<file path="src/rtl/rps_match.sv">
// Rock-paper-scissors(-lizard-Spock) match engine: per-button sync/debounce,
// round evaluation, timed result display and first-to-WIN_ROUNDS scoring.

module rps_debounce #(
   parameter int CYCLES = 65536
) (
   input  logic CLK,
   input  logic RST,
   input  logic raw,
   output logic level
);
   localparam int DW = $clog2(CYCLES + 1);

   logic [1:0]    sync;
   logic [DW-1:0] cnt;

   // Level flips only after the synchronised input disagrees for CYCLES cycles.
   always_ff @(posedge CLK or posedge RST) begin
      if (RST) begin
         sync  <= '0;
         cnt   <= '0;
         level <= 1'b0;
      end else begin
         sync <= {sync[0], raw};
         if (sync[1] == level) begin
            cnt <= '0;
         end else if (cnt == DW'(CYCLES - 1)) begin
            level <= sync[1];
            cnt   <= '0;
         end else begin
            cnt <= cnt + 1'b1;
         end
      end
   end
endmodule

module rps_match #(
   parameter int NUM_CHOICES     = 3,
   parameter int DEBOUNCE_CYCLES = 65536,
   parameter int SHOW_CYCLES     = 12000000,
   parameter int WIN_ROUNDS      = 3,
   parameter int CW              = $clog2(NUM_CHOICES + 1),
   parameter int SW              = $clog2(WIN_ROUNDS + 1)
) (
   input  logic                   CLK,
   input  logic                   RST,
   input  logic [NUM_CHOICES-1:0] BTN,
   output logic [CW-1:0]          person_choice,
   output logic [CW-1:0]          computer_choice,
   output logic [2:0]             result,
   output logic [SW-1:0]          person_score,
   output logic [SW-1:0]          computer_score,
   output logic                   round_done,
   output logic                   match_over,
   output logic                   busy
);
   localparam int SHW = $clog2(SHOW_CYCLES + 1);

   typedef enum logic [2:0] {IDLE, EVAL, SHOW, RELEASE, OVER} state_t;

   state_t                 state;
   logic [NUM_CHOICES-1:0] deb, deb_q, press;
   logic [CW-1:0]          ccnt, pick, cap_p, cap_c;
   logic [CW:0]            d;
   logic [2:0]             round_res;
   logic [SHW-1:0]         show_cnt;
   logic                   armed, any_press;

   for (genvar i = 0; i < NUM_CHOICES; i++) begin : g_deb
      rps_debounce #(.CYCLES(DEBOUNCE_CYCLES)) u_deb (
         .CLK   (CLK),
         .RST   (RST),
         .raw   (BTN[i]),
         .level (deb[i])
      );
   end

   assign press     = deb & ~deb_q;
   assign any_press = |press;

   // Lowest-index press wins when several land in the same cycle.
   always_comb begin
      pick = '0;
      for (int i = NUM_CHOICES - 1; i >= 0; i--)
         if (press[i]) pick = CW'(i + 1);
   end

   // d = (p - c) mod N, computed with a compare-and-add.
   always_comb begin
      if (cap_p >= cap_c) d = {1'b0, cap_p} - {1'b0, cap_c};
      else                d = {1'b0, cap_p} + (CW+1)'(NUM_CHOICES) - {1'b0, cap_c};
      if (d == '0)        round_res = 3'b100;
      else if (d[0])      round_res = 3'b001;
      else                round_res = 3'b010;
   end

   always_ff @(posedge CLK or posedge RST) begin
      if (RST) begin
         deb_q <= '0;
         ccnt  <= CW'(1);
      end else begin
         deb_q <= deb;
         ccnt  <= (ccnt == CW'(NUM_CHOICES)) ? CW'(1) : ccnt + 1'b1;
      end
   end

   always_ff @(posedge CLK or posedge RST) begin
      if (RST) begin
         state           <= IDLE;
         cap_p           <= '0;
         cap_c           <= '0;
         show_cnt        <= '0;
         armed           <= 1'b0;
         person_choice   <= '0;
         computer_choice <= '0;
         result          <= '0;
         person_score    <= '0;
         computer_score  <= '0;
         round_done      <= 1'b0;
         match_over      <= 1'b0;
         busy            <= 1'b0;
      end else begin
         round_done <= 1'b0;
         case (state)
            IDLE: if (any_press) begin
               cap_p <= pick;
               cap_c <= ccnt;
               busy  <= 1'b1;
               state <= EVAL;
            end
            EVAL: begin
               person_choice   <= cap_p;
               computer_choice <= cap_c;
               result          <= round_res;
               if (round_res[0] && person_score != SW'(WIN_ROUNDS))
                  person_score <= person_score + 1'b1;
               if (round_res[1] && computer_score != SW'(WIN_ROUNDS))
                  computer_score <= computer_score + 1'b1;
               round_done <= 1'b1;
               show_cnt   <= '0;
               state      <= SHOW;
            end
            SHOW: begin
               if (show_cnt == SHW'(SHOW_CYCLES - 1)) begin
                  if (person_score == SW'(WIN_ROUNDS) || computer_score == SW'(WIN_ROUNDS)) begin
                     match_over <= 1'b1;
                     armed      <= 1'b0;
                     state      <= OVER;
                  end else begin
                     state <= RELEASE;
                  end
               end else begin
                  show_cnt <= show_cnt + 1'b1;
               end
            end
            RELEASE: if (deb == '0) begin
               result <= '0;
               busy   <= 1'b0;
               state  <= IDLE;
            end
            OVER: begin
               if (deb == '0) armed <= 1'b1;
               // A fresh press after full release only clears the match.
               if (armed && any_press) begin
                  person_choice   <= '0;
                  computer_choice <= '0;
                  result          <= '0;
                  person_score    <= '0;
                  computer_score  <= '0;
                  match_over      <= 1'b0;
                  busy            <= 1'b0;
                  state           <= IDLE;
               end
            end
            default: state <= IDLE;
         endcase
      end
   end
endmodule

</file>
<file path="config.mk">
export PLATFORM = ihp-sg13g2
export DESIGN_NAME = rps_match
export DESIGN_NICKNAME = d
export VERILOG_FILES = /design/src/rtl/rps_match.sv
export SDC_FILE = /design/constraint.sdc
export NUM_CORES = 1
export LEC_CHECK = 0
export BUFFER_PORTS_ARGS = -buffer_cell sg13g2_buf_2
export CAP_MARGIN = 10
export CORE_UTILIZATION = 45
export DETAILED_ROUTE_END_ITERATION = 7
export HOLD_SLACK_MARGIN = 0.02
export PLACE_DENSITY = 0.7
export REMOVE_ABC_BUFFERS = 1
export SYNTH_ARGS = -nofsm -noshare
export SYNTH_HDL_FRONTEND = slang
export SYNTH_SLANG_ARGS = --single-unit
</file>
<file path="constraint.sdc">
create_clock -name CLK -period 4.2 [get_ports CLK]
set_input_delay 0.21 -clock CLK [delete_from_list [all_inputs] [get_ports CLK]]
set_output_delay 0.21 -clock CLK [all_outputs]
set_load 0.01 [all_outputs]
</file>
## Yosys cells after proc, flatten, opt, wreduce, memory -nomap -nowiden

Index checks and enable logic that the tools add are counted.

- Register bits after elaboration: 111
- Bits of input ports: 5
- Output and inout bits: 14
- Logic and storage cells: 132

- Add/sub/neg operators: 10
- Order comparisons: 1
- Equality and inequality tests: 25
- Multiplexer cells: 41
- Bitwise gates (word level): 5
- Reductions and logical operators: 26

Operators by type and width:

| operator | count |
|---|---|
| $mux 17 | 6 |
| $add 17x1->17 const B | 3 |
| $eq 17x16->1 const B | 3 |
| $pmux 24 s2 | 1 |
| $add 24x1->24 const B | 1 |
| $eq 24x24->1 const B | 1 |
| $mux 24 | 1 |
| $ne 2x2->1 const B | 11 |
| $mux 3 | 7 |
| $mux 2 | 8 |
| $pmux 2 s2 | 4 |
| $reduce_and 4->1 | 4 |
| $pmux 3 s5 | 1 |
| $reduce_and 2->1 | 6 |
| $logic_not 3->1 | 3 |
| $mux 1 | 9 |
| $pmux 3 s3 | 1 |
| $reduce_and 3->1 | 3 |
| $add 2x1->2 const B | 3 |
| $eq 2x2->1 const B | 3 |
| $eq 3x2->1 const B | 2 |
| $reduce_bool 2->1 | 3 |
| $reduce_bool 3->1 | 2 |
| $pmux 1 s2 | 2 |
| 14 further kinds | 20 |

## Depth between registers and ports, before layout

Gate-level depths: netlist (run 1).

- Depth after elaboration: 8
- Mapped depth: 9
- Gate-level depth less buffers: 6

## Hierarchy

A second synthesis (run 1) with hierarchy kept.

- Cell total of the unflattened synthesis: 537
- Area, all modules: 9725.0 um^2

Modules (own cells, without submodules):

| module | instances | cells an instance | area each (um^2) | sequential area each (um^2) |
|---|---|---|---|---|
| rps_debounce | 3 | 86 | 1669.2 | 979.8 |
| rps_match | 1 | 279 | 4717.3 | 2498.4 |

## Worst setup path before layout (run 1)

Ideal clock, no wire load.

- Kind: reg2reg
- Start point: reg g_deb[0].u_deb.cnt[1]
- End point: reg g_deb[0].u_deb.level
- Library setup time: 0.118 ns
- Arrival: 1.100 ns
- Required time: 4.082 ns
- Path slack: 2.982 ns
- Stages on the path, launching flop included: 8
- Buffers on the path: 2
- Period minus slack after synthesis: 1.218 ns
- Path through: dfrbpq_1 > and4_1 > buf_2 > nand4_1 > buf_1 > nor4_2 > nand3b_1 > mux2_1

- Word-level cells in the longest chain between the ends: 2

Ends and longest elaborated chain:

| what | RTL line | source |
|---|---|---|
| from (decl) | 15 | `logic [DW-1:0] cnt;` |
| from (signal assigned) | 31 | `cnt <= cnt + 1'b1;` |
| $eq 17x16->1 | 27 | `end else if (cnt == DW'(CYCLES - 1)) begin` |
| $reduce_and 2->1 (no line) | - |  |
| to (signal assigned) | 28 | `level <= sync[1];` |
| to (decl) | 10 | `output logic level` |

Every way passes these cells.
A chain may end at the register's enable or synchronous reset.

## Final worst setup path (run 1)

- Start point: reg g_deb[0].u_deb.cnt[0]
- End point: reg g_deb[0].u_deb.level

The elaborated chain is that of the path after synthesis.

==> results of run 1 <==
==> repair_timing <==
item                                   4_1_cts  5_1_grt
hold buffers                                 3        0
endpoints found under the hold margin        3        0
gates resized for setup                      0        0
==> area by class of cell <==
| type | instances | area [um^2] | area share |
|---|---|---|---|
| inverters | 21 | 114 | 0.0105 |
| flip-flops and latches | 111 | 5440 | 0.499 |
| repair buffers | 60 | 495 | 0.0455 |
| multi-input cells | 399 | 4090 | 0.375 |
| clock buffers | 17 | 749 | 0.0688 |
| clock inverters | 1 | 5.44 | 0.000500 |
==> state kept, by name, summed over array words and instances (netlist names) <==
signal	flops
g_deb.u_deb.level	3
computer_score	2
g_deb.u_deb.sync	6
result	3
person_choice	2
cap_c	2
g_deb.u_deb.cnt	51
ccnt	2
state	3
armed	1
deb_q	3
busy	1
cap_p	2
match_over	1
show_cnt	24
person_score	2
round_done	1
computer_choice	2
==> worst max-delay path: stages, from the launching register on <==
cell and delay [ns]:
dfrbpq_1 0.22, and4_1 0.23, nand4_1 0.32, nor4_2 0.26, nand3b_1 0.16, mux2_1 0.16
==> layer usage <==
metal / wire length, um / share of wire / vias up
Metal5: 0 / 0 / -
Metal4: 326 / 0.023 / 0
Metal3: 5990 / 0.43 / 79
Metal2: 7730 / 0.55 / 1788
Metal1: - / - / 2097
==> power breakdown <==
group,internal (W),total [W],switching (W)
clock,0.000571,0.000859,0.000287
sequential,0.00144,0.00144,0.00000574
combinational,0.00000998,0.0000305,0.0000204
==> worst max-delay path by stage <==
stage / startpoint / to / slack [ns] / cells past startpoint
2_1_floorplan: RST / armed$_DFFE_PP0P_ / 1.88 / 1
3_3_place_gp: RST / person_score[1]$_DFFE_PP0P_ / 2.69 / 6
3_5_place_dp: RST / person_score[0]$_DFFE_PP0P_ / 2.63 / 6
4_1_cts: state[2]$_DFFE_PP0P_ / show_cnt[12]$_DFFE_PP0P_ / 2.73 / 8
5_1_grt: show_cnt[19]$_DFFE_PP0P_ / show_cnt[0]$_DFFE_PP0P_ / 2.57 / 5
6_report: g_deb[0].u_deb.cnt[0]$_DFF_PP0_ / g_deb[0].u_deb.level$_DFFE_PP0P_ / 2.73 / 5
==> cells in the final DEF (no fill, tap or decap), drive strengths merged, types with 22 or more instances in the layout <==
master,instances
nand3,39
inv,22
buf,74
nand4,23
o21ai,34
xnor2,24
dfrbpq,111
xor2,29
nand2,32
nor2,78
==> cell families after synthesis <==
group,share of synthesized area
AOI/OAI and AO/OA,0.0542
buffers and inverters,0.0413
and+or+nand+nor,0.256
xor gates and xnor gates,0.0774
DFF,0.547
muxes,0.0237
==> cell usage after synthesis, drive strengths merged (7+ instances only) <==
| library cell | count |
|---|---|
| and2 | 20 |
| mux2 | 13 |
| nor3 | 12 |
| inv | 21 |
| xnor2 | 24 |
| xor2 | 29 |
| buf | 34 |
| nand4 | 23 |
| nand3b | 7 |
| o21ai | 34 |
| nor2 | 78 |
| or3 | 7 |
| a21oi | 12 |
| and3 | 8 |
| nand3 | 39 |
| dfrbpq | 111 |
| nand2 | 32 |
| and4 | 7 |
| nor2b | 10 |
| a22oi | 10 |
| nand2b | 13 |
| nor4 | 10 |
==> metrics by stage <==
| step | instance area, um^2 | setup slack [ns] | hold slack (ns) | power [W] |
|---|---|---|---|---|
| CTS | 10900 | 2.73 | 0.197 | 0.00235 |
| finish | 10900 | 2.73 | 0.198 | 0.00233 |
| detailed placement | 10100 | 2.63 | 0.189 | 0.00148 |
| global route | 10900 | 2.57 | 0.211 | 0.00239 |
| floorplan | 9640 | 1.88 | 0.184 | 0.00148 |
| global placement | 10100 | 2.69 | 0.187 | 0.00148 |
==> results, run 1 <==
- The run finished, with violations left.
- The checks that failed: max-fanout violations.
- Using the TritonRoute via totals, the vias-per-cell ratio works out to 6.51.
- The kind of launch point of the worst setup path is a flop.
- The die extent in y is roughly 180 um.
- The diode insertion count for antenna repair is 0.
- The post-detailed-placement half-perimeter wirelength is roughly 10 mm.
- The area of the placeable core is 21,300 um^2.
- The area fraction of the dominant cell type after synthesis is 0.547.
- The number of distinct library cells after synthesis is 33.
- The max-fanout violation count came to 1.
- The number of global-route vias before repair came to between 4,000 and 5,000.
- The share of the Yosys chip area taken by registers is 0.547.
- The final setup skew is approximately 0.0068 ns.
- Along the worst path, the maximum fanout reaches 5.
- The H-tree was split into 4 levels.
- The maximum clock frequency is 680 MHz.
- The data required time at the worst endpoint is between 4 and 5 ns.
- In the finished design, the share of the clock period the worst path needs comes to 0.350.
- After synthesis, the mean cell area works out to 17.6 um^2.
- Across all register-to-register paths, the minimum setup slack is ~2.7 ns.
- The number of instances in the placed design is ~590.
- The number of CTS-inserted buffers is 17.
- The total count of max-transition violations in the final report came to 0.
- During tapcell insertion the tool placed 0 well taps.
- The number of buffers added on ports is 18.
- After layout, the minimum clock period comes to approximately 1.5 ns.
- The post-CTS setup repair buffer count is 0.
- The synthesized netlist cell count is between 500 and 600.
- The detail-routed net length per standard cell is ~23 um.
- The number of design-rule violations left by the first detailed-router iteration is about 280.
- In the global route stage, Metal3 resource usage came out at 0.0933.
- The share of the core filled with cells is 0.511.
- The total negative setup slack is 0 ns.
- Before antenna repair, the detailed router went through 4 iterations.
- Setup repair after global routing left no endpoint under its margin.
- The number of antenna violations at the first check in global routing came to 0.
- For this run, the number of Yosys warnings is 1.
- The pin count of the biggest net entering global routing is 17.
- For this run, the total global-route usage over all layers was measured as 0.0599.
- The CTS tree is built.
- The Metal2 track utilization from global routing is 0.153.
- STA classifies the critical path endpoint as a flop.
- The number of cells on the worst hold path is 0.
- The worst min-delay path class is flop to flop.
- The worst-margin pin slew is between 0.3 and 0.4 ns.
- The horizontal die dimension is between 150 and 200 um.
- The total via count after detailed routing is just under 4,000.
- The number of maximum-capacitance constraint violations is 0.
- Setup violations remaining at the end of the flow were counted as 0.
- The hold violation total from the final report is 0.
- The first global-routing pass estimated approximately 24 mm of wire.
- The kind of critical path is flop to flop.
- The critical path data arrival time is about 1.7 ns.
- Pin placement for this block handled 19 I/O pins.
- Metal2 is the most crowded layer.
- For this design the static power due to leakage is 712 nW.
- The cell taking the most area after synthesis is dfrbpq_1.
- The final weighted congestion in routability-driven placement is 0.468.
- After filler insertion, the fill cell instance count of the layout stands at around 1,200.
- The flip-flop and latch count after synthesis is ~110.
- By area the synthesized netlist is led by dfrbpq_1 (55%), nor2_1 (5.6%), xor2_1 (4.2%), nand3_1 (3.6%), xnor2_1 (3.5%).
- The root buffer cell is buf_8.
- The clock latency on the worst-skew pair is around 0.30 ns.
- The clock net in this run drives a total of 111 sinks.
- The relative max-transition margin is 0.874.
- The maximum root-to-sink buffer count is 2.
- VDD sags by at most approximately 0.0037 V.
- For this run, global-route usage on Metal4 was measured as 0.
- Excluding fillers, the count of instances in the completed layout stands at about 610.
- The area growth from synthesis to layout is 9.61%.
- The number of remaining DRC errors is 0.
- The beginning of the worst hold path is g_deb[2].u_deb.sync[0]$_DFF_PP0_.
- The number of cell instances on the worst register-to-register path is 5.
- The cell area that synthesis handed to floorplanning was roughly 10000 um^2.
- In this run the core area contains 38 standard-cell rows.
- Of the cells placed in the final design, the portion with a size suffix greater than 1 is 0.0673.
- The path with the worst hold slack has its endpoint at g_deb[2].u_deb.sync[1]$_DFF_PP0_.
- The final layout contains routed wiring with a total length of approximately 14 mm.
- The remaining global-route overflow is 0.
- The startpoint of the lowest-slack register-to-register path is g_deb[0].u_deb.cnt[0]$_DFF_PP0_.
- The initial utilization of the core area, before any placement, comes to 0.466.
- The reg-to-reg critical path endpoint is g_deb[0].u_deb.level$_DFFE_PP0P_.
- The total die area is about 34,000 um^2.
- The number of nets in the layout is ~620.
- The power per standard cell area is between 200 and 250 nW/um^2.
- The main flop type after synthesis is dfrbpq_1.
- The count of nets left with antenna violations once routing finished came out at 0.
- After clock tree synthesis, the clock-pin slew on the worst setup and hold paths is around 0.03 ns.
(Power assumes the default switching activity.)
==> run 2: changes to the inputs <==
Clock period 4.2 ns to 1.46 ns, I/O delays scaled along.
==> results, run 2 (synthesis results as in run 1) <==
- The number of maximum-capacitance constraint violations is 0 (unchanged).
- The number of design-rule violations left by the first detailed-router iteration came to 259 (-6.5%).
- The top-level I/O count is 19 (unchanged).
- The number of iterations in the first detailed-routing pass was 4 (unchanged).
- The power per standard cell area came to 610 nW/um^2 (+180%).
- The number of nets in the layout came to 628 (+2.1%).
- The final reports fail on max-fanout violations.
- The flip-flop count of the largest register, all copies and words added is 51 (unchanged).
- The detail-routed net length per standard cell is 23.1 um (+0.16%).
- The diode insertion count for antenna repair is 0 (unchanged).
- The data required time at the worst endpoint came to 1.64 ns (-2.74 ns).
- The run finished, with violations left.
- The count of instances resized after the clock tree is built was 0 (unchanged).
- Walking the worst path, the cells encountered are and3_1 -> and4_1 -> nand2_2 -> buf_1 -> or4_1 -> nand3_1.
- The gate family responsible for the most delay along the worst path is simple AND/OR/NAND/NOR gates.
- The max-fanout violation count is 1 (unchanged).
- The number of antenna violations at the first check in global routing is 0 (unchanged).
- The number of instances in the placed design is 601 (+2.2%).
- The clock input transition at the sequential cells of the worst setup and hold paths is 0.03 ns (about the same).
- The number of remaining DRC errors is 0 (unchanged).
- The post-detailed-placement half-perimeter wirelength is 10.6 mm (+2.4%).
- The worst setup path is of the flop to flop kind.
- The setup violation total in the final timing report is 0 (unchanged).
- The clock sink total is 111 (unchanged).
- The number of tap cells inserted was 0 (unchanged).
- The share of the clock period used by the worst path after layout is 0.904 (+0.554).
- The Metal2 track utilization from global routing was 0.160 (+0.00704).
- The horizontal die dimension came to 184 um (unchanged).
- The vias per cell was 6.48 (-0.44%).
- The share of the core filled with cells is 0.516 (+0.00477).
- The placement row count came to 38 (unchanged).
- The number of cells on the worst hold path came to 0 (unchanged).
- The total die area came to 33,700 um^2 (unchanged).
- The total leakage power is 707 nW (-0.70%).
- The global-route wire length before repair is 24.4 mm (+0.53%).
- The worst path buffer plus inverter count is 1 (+1).
- The total negative setup slack came to 0 ns (unchanged).
- The maximum root-to-sink buffer count is 2 (unchanged).
- The number of cell instances on the worst register-to-register path is 6 (+1).
- The die extent in y is 184 um (unchanged).
- The area overhead of the layout relative to synthesis is 10.6%.
- The routed wire length is 14.4 mm (+2.3%).
- The share of cells above drive strength 1 is 0.0723 (+0.00502).
- The routing usage on Metal4 is 0 (unchanged).
- The final weighted congestion in routability-driven placement is 0.466 (-0.47%).
- The hold violation total from the final report came to 0 (unchanged).
- The largest individual stage delay along the critical path comes from the cell and4_1.
- The worst slack after detailed placement is 0.181 ns (-2.45 ns).
- The total global-route track usage is 0.0605 (+0.000613).
- The worst setup path is launched from a flop.
- The worst min-delay path class is flop to flop.
- The number of CTS-inserted buffers was 17 (unchanged).
- The Metal3 usage is 0.0900 (-0.00330).
- The pin count of the biggest net entering global routing is 17 (unchanged).
- The largest register by flop count is g_deb.u_deb.cnt.
- The total count of max-transition violations in the final report came to 0 (unchanged).
- The clock latency on the worst-skew pair is 0.30 ns (about the same).
- The stage delay of the slowest cell on the critical path is 0.27 ns (-0.05 ns).
- The final setup skew is 0.00736 ns (+0.000593 ns).
- The minimum clock period after layout is 1.32 ns (-0.150 ns).
- In the final layout, the registers with the most flip-flops are g_deb.u_deb.cnt: 51 flops, show_cnt: 24 flops, g_deb.u_deb.sync: 6 flops.
- The worst setup path is captured at a flop.
- The relative max-transition margin is 0.875 (+0.00160).
- The worst-path maximum fanout is 8 (+3).
- The total via count after detailed routing came to 4,031 (+1.7%).
- The critical path data arrival time is 1.50 ns (-0.15 ns).
- Leaving out fill and tap cells, the most frequent cell in the layout is dfrbpq_1.
- The worst vdd rail ir drop is 0.00631 V (+71%).
- In the layout the commonest cells are dfrbpq_1 (111), nor2_1 (77), buf_1 (48).
- The post-layout worst setup margin was 0.141 ns (-2.59 ns).
- The worst-margin pin slew is 0.312 ns (-0.00402 ns).
- The number of levels the H-tree was split into came to 4 (unchanged).
- The residual antenna-violating net count after detailed routing was 0 (unchanged).
- The root buffer cell is buf_8.
- The area of the placeable core is 21,300 um^2 (unchanged).
- The CTS tree is built.
- The path length in cells of the critical path came to 6 (+1).
- The remaining global-route overflow is 0 (unchanged).
- Setup repair after global routing left no endpoint under its margin.
- The routing layer with the top usage in global route is Metal2.
- The initial core utilization is 0.466 (unchanged).
- The number of buffers added on ports came to 18 (unchanged).
- The number of global-route vias before repair is 4,071 (-0.92%).
- The final standard cell count with taps included and fillers excluded is 622 (+2.1%).
- The maximum clock frequency is 758 MHz (+11%).
==> run 2: changes by cell type in the layout (fill, tap and decap cells not counted), sizes merged <==
cell and change:
buf +13
==> run 2: final timing paths <==
check | startpoint | to | slack, ns
worst min register to register | g_deb[2].u_deb.sync[0]$_DFF_PP0_ | g_deb[2].u_deb.sync[1]$_DFF_PP0_ | 0.19
worst max register to register | show_cnt[4]$_DFFE_PP0P_ | show_cnt[17]$_DFFE_PP0P_ | 0.14
worst max-delay path | show_cnt[4]$_DFFE_PP0P_ | show_cnt[17]$_DFFE_PP0P_ | 0.14
max in group asynchronous | RST | g_deb[2].u_deb.sync[0]$_DFF_PP0_ | 0.88
worst min-delay path | g_deb[2].u_deb.sync[0]$_DFF_PP0_ | g_deb[2].u_deb.sync[1]$_DFF_PP0_ | 0.19
min in group asynchronous | RST | g_deb[2].u_deb.cnt[14]$_DFF_PP0_ | 0.22
==> run 2: layout make-up <==
class / count / area (um^2)
repair buffers: 73 / 597
clock inverters: 1 / 5.44
inverters: 21 / 114
clock buffers: 17 / 749
multi-input cells: 399 / 4090
fillers: 1157 / 10300
flip-flops and latches: 111 / 5440
==> run 2: per-stage QoR <==
step	power, W	cell area [um^2]	hold slack [ns]
2_1_floorplan	0.00425	9640	0.105
3_3_place_gp	0.00427	10200	0.165
3_5_place_dp	0.00428	10200	0.165
4_1_cts	0.00675	11000	0.193
5_1_grt	0.00688	11000	0.201
6_report	0.00670	11000	0.193
==> run 2: where the power goes <==
group / internal [W] / switching, W / total [W]
Combinational: 0.0000313 / 0.0000627 / 0.0000941
Sequential: 0.00413 / 0.0000159 / 0.00415
Clock: 0.00164 / 0.000818 / 0.00246
Total: 0.00580 / 0.000897 / 0.00670
==> run 2: layer usage <==
| layer | up-vias | wire length (um) |
|---|---|---|
| Metal5 | - | 0 |
| Metal3 | 81 | 5950 |
| Metal2 | 1817 | 8180 |
| Metal4 | 0 | 244 |
| Metal1 | 2133 | - |
==> run 2: worst register-to-register path: cells and delay by family (launching register included) <==
family        cells  stage delay (ns)
flops             1             0.22
simple gates      5             0.83
buf+inv           1             0.15
==> run 2: repair_timing <==
action | 4_1_cts | 5_1_grt
hold buffers | 3 | 0
setup buffers | 0 | 0
endpoints found under the hold margin | 3 | 0
==> run 3: changes to the inputs <==
Clock period 1.46 ns to 1.6 ns, I/O delays scaled along.
==> results, run 3 (synthesis results as in run 1) <==
- The sort of element at the end of the critical path is a flop.
- The routed wire length is 13.8 mm (-3.7%).
- The detail-routed net length per standard cell is 22.4 um (-3.2%).
- The worst slack after detailed placement is 0.246 ns (+0.0646 ns).
- The stage delay of the slowest cell on the critical path is 0.36 ns (+0.09 ns).
- The critical path's slowest cell is nand4_1.
- The startpoint identified for the worst register-to-register timing path is show_cnt[19]$_DFFE_PP0P_.
- The maximum root-to-sink buffer count was 2 (unchanged).
- The number of tap cells inserted is 0 (unchanged).
- The number of remaining DRC errors was 0 (unchanged).
- The post-layout worst setup margin is 0.207 ns (+0.0663 ns).
- The flip-flop count of the largest register, all copies and words added came to 51 (unchanged).
- The post-detailed-placement half-perimeter wirelength is 10.2 mm (-3.9%).
- The remaining global-route overflow is 0 (unchanged).
- The clock latency on the worst-skew pair came to 0.29 ns (about the same).
- The data required time at the worst endpoint is 1.78 ns (+0.14 ns).
- The routing usage on Metal4 is 0 (unchanged).
- The Metal4 wire length came to 347 um (+42%).
- The kind of launch point of the worst setup path is a flop.
- The total leakage power is 710 nW (+0.33%).
- The worst-path maximum fanout is 6 (-2).
- The maximum clock frequency is 718 MHz (-5.3%).
- The count of instances resized after the clock tree is built is 0 (unchanged).
- The area of the placeable core is 21,300 um^2 (unchanged).
- The critical path data arrival time came to 1.57 ns (+0.07 ns).
- The root buffer cell is buf_8.
- The critical path goes through nand2b_1 -> nor4_1 -> nand4_1 -> nand2_1 -> mux2_1.
- In this run the most critical hold path is launched from g_deb[0].u_deb.sync[0]$_DFF_PP0_.
- The residual antenna-violating net count after detailed routing is 0 (unchanged).
- The number of iterations in the first detailed-routing pass is 4 (unchanged).
- The total global-route track usage is 0.0584 (-0.00216).
- The number of CTS-inserted buffers is 17 (unchanged).
- The setup violation total in the final timing report is 0 (unchanged).
- The post-CTS setup repair buffer count is 0 (unchanged).
- The share of the clock period used by the worst path after layout was 0.871 (-0.0330).
- The library cell used most frequently in the layout, excluding fill and tap cells, is dfrbpq_1.
- The number of levels the H-tree was split into is 4 (unchanged).
- The routed length on Metal2 is 7.65 mm (-6.5%).
- The relative max-transition margin came to 0.879 (+0.00347).
- The global-route wire length before repair is 23.6 mm (-3.3%).
- The worst-margin pin slew is 0.304 ns (-0.00870 ns).
- The minimum clock period after layout came to 1.39 ns (+0.0737 ns).
- The flow ran to the end, but the final reports show violations.
- The CTS tree is built.
- The worst vdd rail ir drop is 0.00775 V (+23%).
- The number of design-rule violations left by the first detailed-router iteration was 211 (-19%).
- The total die area is 33,700 um^2 (unchanged).
- The diode insertion count for antenna repair is 0 (unchanged).
- The critical path starts at show_cnt[19]$_DFFE_PP0P_.
- The clock sink total came to 111 (unchanged).
- The die extent in y is 184 um (unchanged).
- The initial core utilization is 0.466 (unchanged).
- The area overhead of the layout relative to synthesis is 10.4%.
- The max-fanout violation count is 1 (unchanged).
- The kind of critical path is flop to flop.
- The number of global-route vias before repair is 3,948 (-3.0%).
- The post-route standard cell area excluding fillers is 11,000 um^2 (-0.21%).
- The vias per cell is 6.42 (-0.94%).
- The number of buffers added on ports was 18 (unchanged).
- The Metal2 track utilization from global routing is 0.153 (-0.00664).
- The total count of max-transition violations in the final report is 0 (unchanged).
- The number of filler instances in the final layout was 1,160 (+0.26%).
- The number of maximum-capacitance constraint violations is 0 (unchanged).
- The post-place instance area is 10,200 um^2 (-0.23%).
- The hold slack is 0.192 ns (-0.000897 ns).
- The horizontal die dimension is 184 um (unchanged).
- The clock input transition at the sequential cells of the worst setup and hold paths came to 0.03 ns (about the same).
- The pin count of the biggest net entering global routing is 17 (unchanged).
- The Metal3 routed wirelength was 5.85 mm (-1.7%).
- The checks that failed: max-fanout violations.
- The power per standard cell area came to 557 nW/um^2 (-8.7%).
- The largest registers in the layout are g_deb.u_deb.cnt: 51 flops, show_cnt: 24 flops, g_deb.u_deb.sync: 6 flops.
- The largest register by flop count is g_deb.u_deb.cnt.
- The hold-fix buffer count after cts is 3 (unchanged).
- The number of antenna violations at the first check in global routing is 0 (unchanged).
- The Metal3 usage was 0.0875 (-0.00247).
- The share of cells above drive strength 1 is 0.0711 (-0.00126).
- The placement row count is 38 (unchanged).
- The top cell types in the final layout, fill and taps aside, are dfrbpq_1 (111), nor2_1 (77), buf_1 (46).
- The routing layer with the top usage in global route is Metal2.
- The total via count after detailed routing is 3,974 (-1.4%).
- Setup repair after global routing left no endpoint under its margin.
- The final setup skew is 0.00487 ns (-0.00249 ns).
- The top-level I/O count is 19 (unchanged).
- The hold violation total from the final report came to 0 (unchanged).
- The number of nets in the layout came to 625 (-0.48%).
- The final weighted congestion in routability-driven placement came to 0.465 (-0.30%).
- The worst hold path belongs to the class flop to flop.
run 3: worst max-delay path, delay by kind of cell, from the launching register on:
kind	cells	cell delay [ns]
DFF	1	0.20
muxes	1	0.18
and+or+nand+nor	4	0.90
run 3: per-stage QoR:
stage | std cells | util | setup TNS (ns) | power [W]
floorplan | 531 | - | -65.84 | 0.00388
global placement | 598 | 0.477 | 0 | 0.00390
detailed placement | 598 | 0.477 | 0 | 0.00390
CTS | 619 | 0.515 | 0 | 0.00615
global route | 619 | 0.515 | 0 | 0.00627
finish | 619 | 0.515 | 0 | 0.00611
run 3: power breakdown:
group          internal [W]  total (W)  switching, W
Clock               0.00150    0.00224      0.000740
Sequential          0.00377    0.00378     0.0000146
Combinational     0.0000286  0.0000844     0.0000557
Total               0.00530    0.00611      0.000810
run 3: cell type report:
cell class | instances | area, um^2 | area share
clock inverters | 1 | 5.44 | 0.000496
inverters | 21 | 114 | 0.0104
multi-input cells | 399 | 4090 | 0.373
repair buffers | 70 | 573 | 0.0523
clock buffers | 17 | 749 | 0.0683
flip-flops and latches | 111 | 5440 | 0.496
run 3: final timing paths:
| kind | to | slack [ns] | depth (start not counted) |
|---|---|---|---|
| hold reg to reg | g_deb[0].u_deb.sync[1]$_DFF_PP0_ | 0.19 | 0 |
| setup / recovery | show_cnt[0]$_DFFE_PP0P_ | 0.21 | 5 |
| max in group asynchronous | ccnt[1]$_DFF_PP0_ | 1.01 | 4 |
| hold / removal | g_deb[0].u_deb.sync[1]$_DFF_PP0_ | 0.19 | 0 |
| min in group asynchronous | g_deb[1].u_deb.cnt[14]$_DFF_PP0_ | 0.22 | 3 |
| setup reg to reg | show_cnt[0]$_DFFE_PP0P_ | 0.21 | 5 |
run 3: metal layers:
metal | share of wire | vias up
Metal5 | 0 | -
Metal3 | 0.42 | 66
Metal4 | 0.025 | 0
Metal1 | - | 2125
Metal2 | 0.55 | 1783
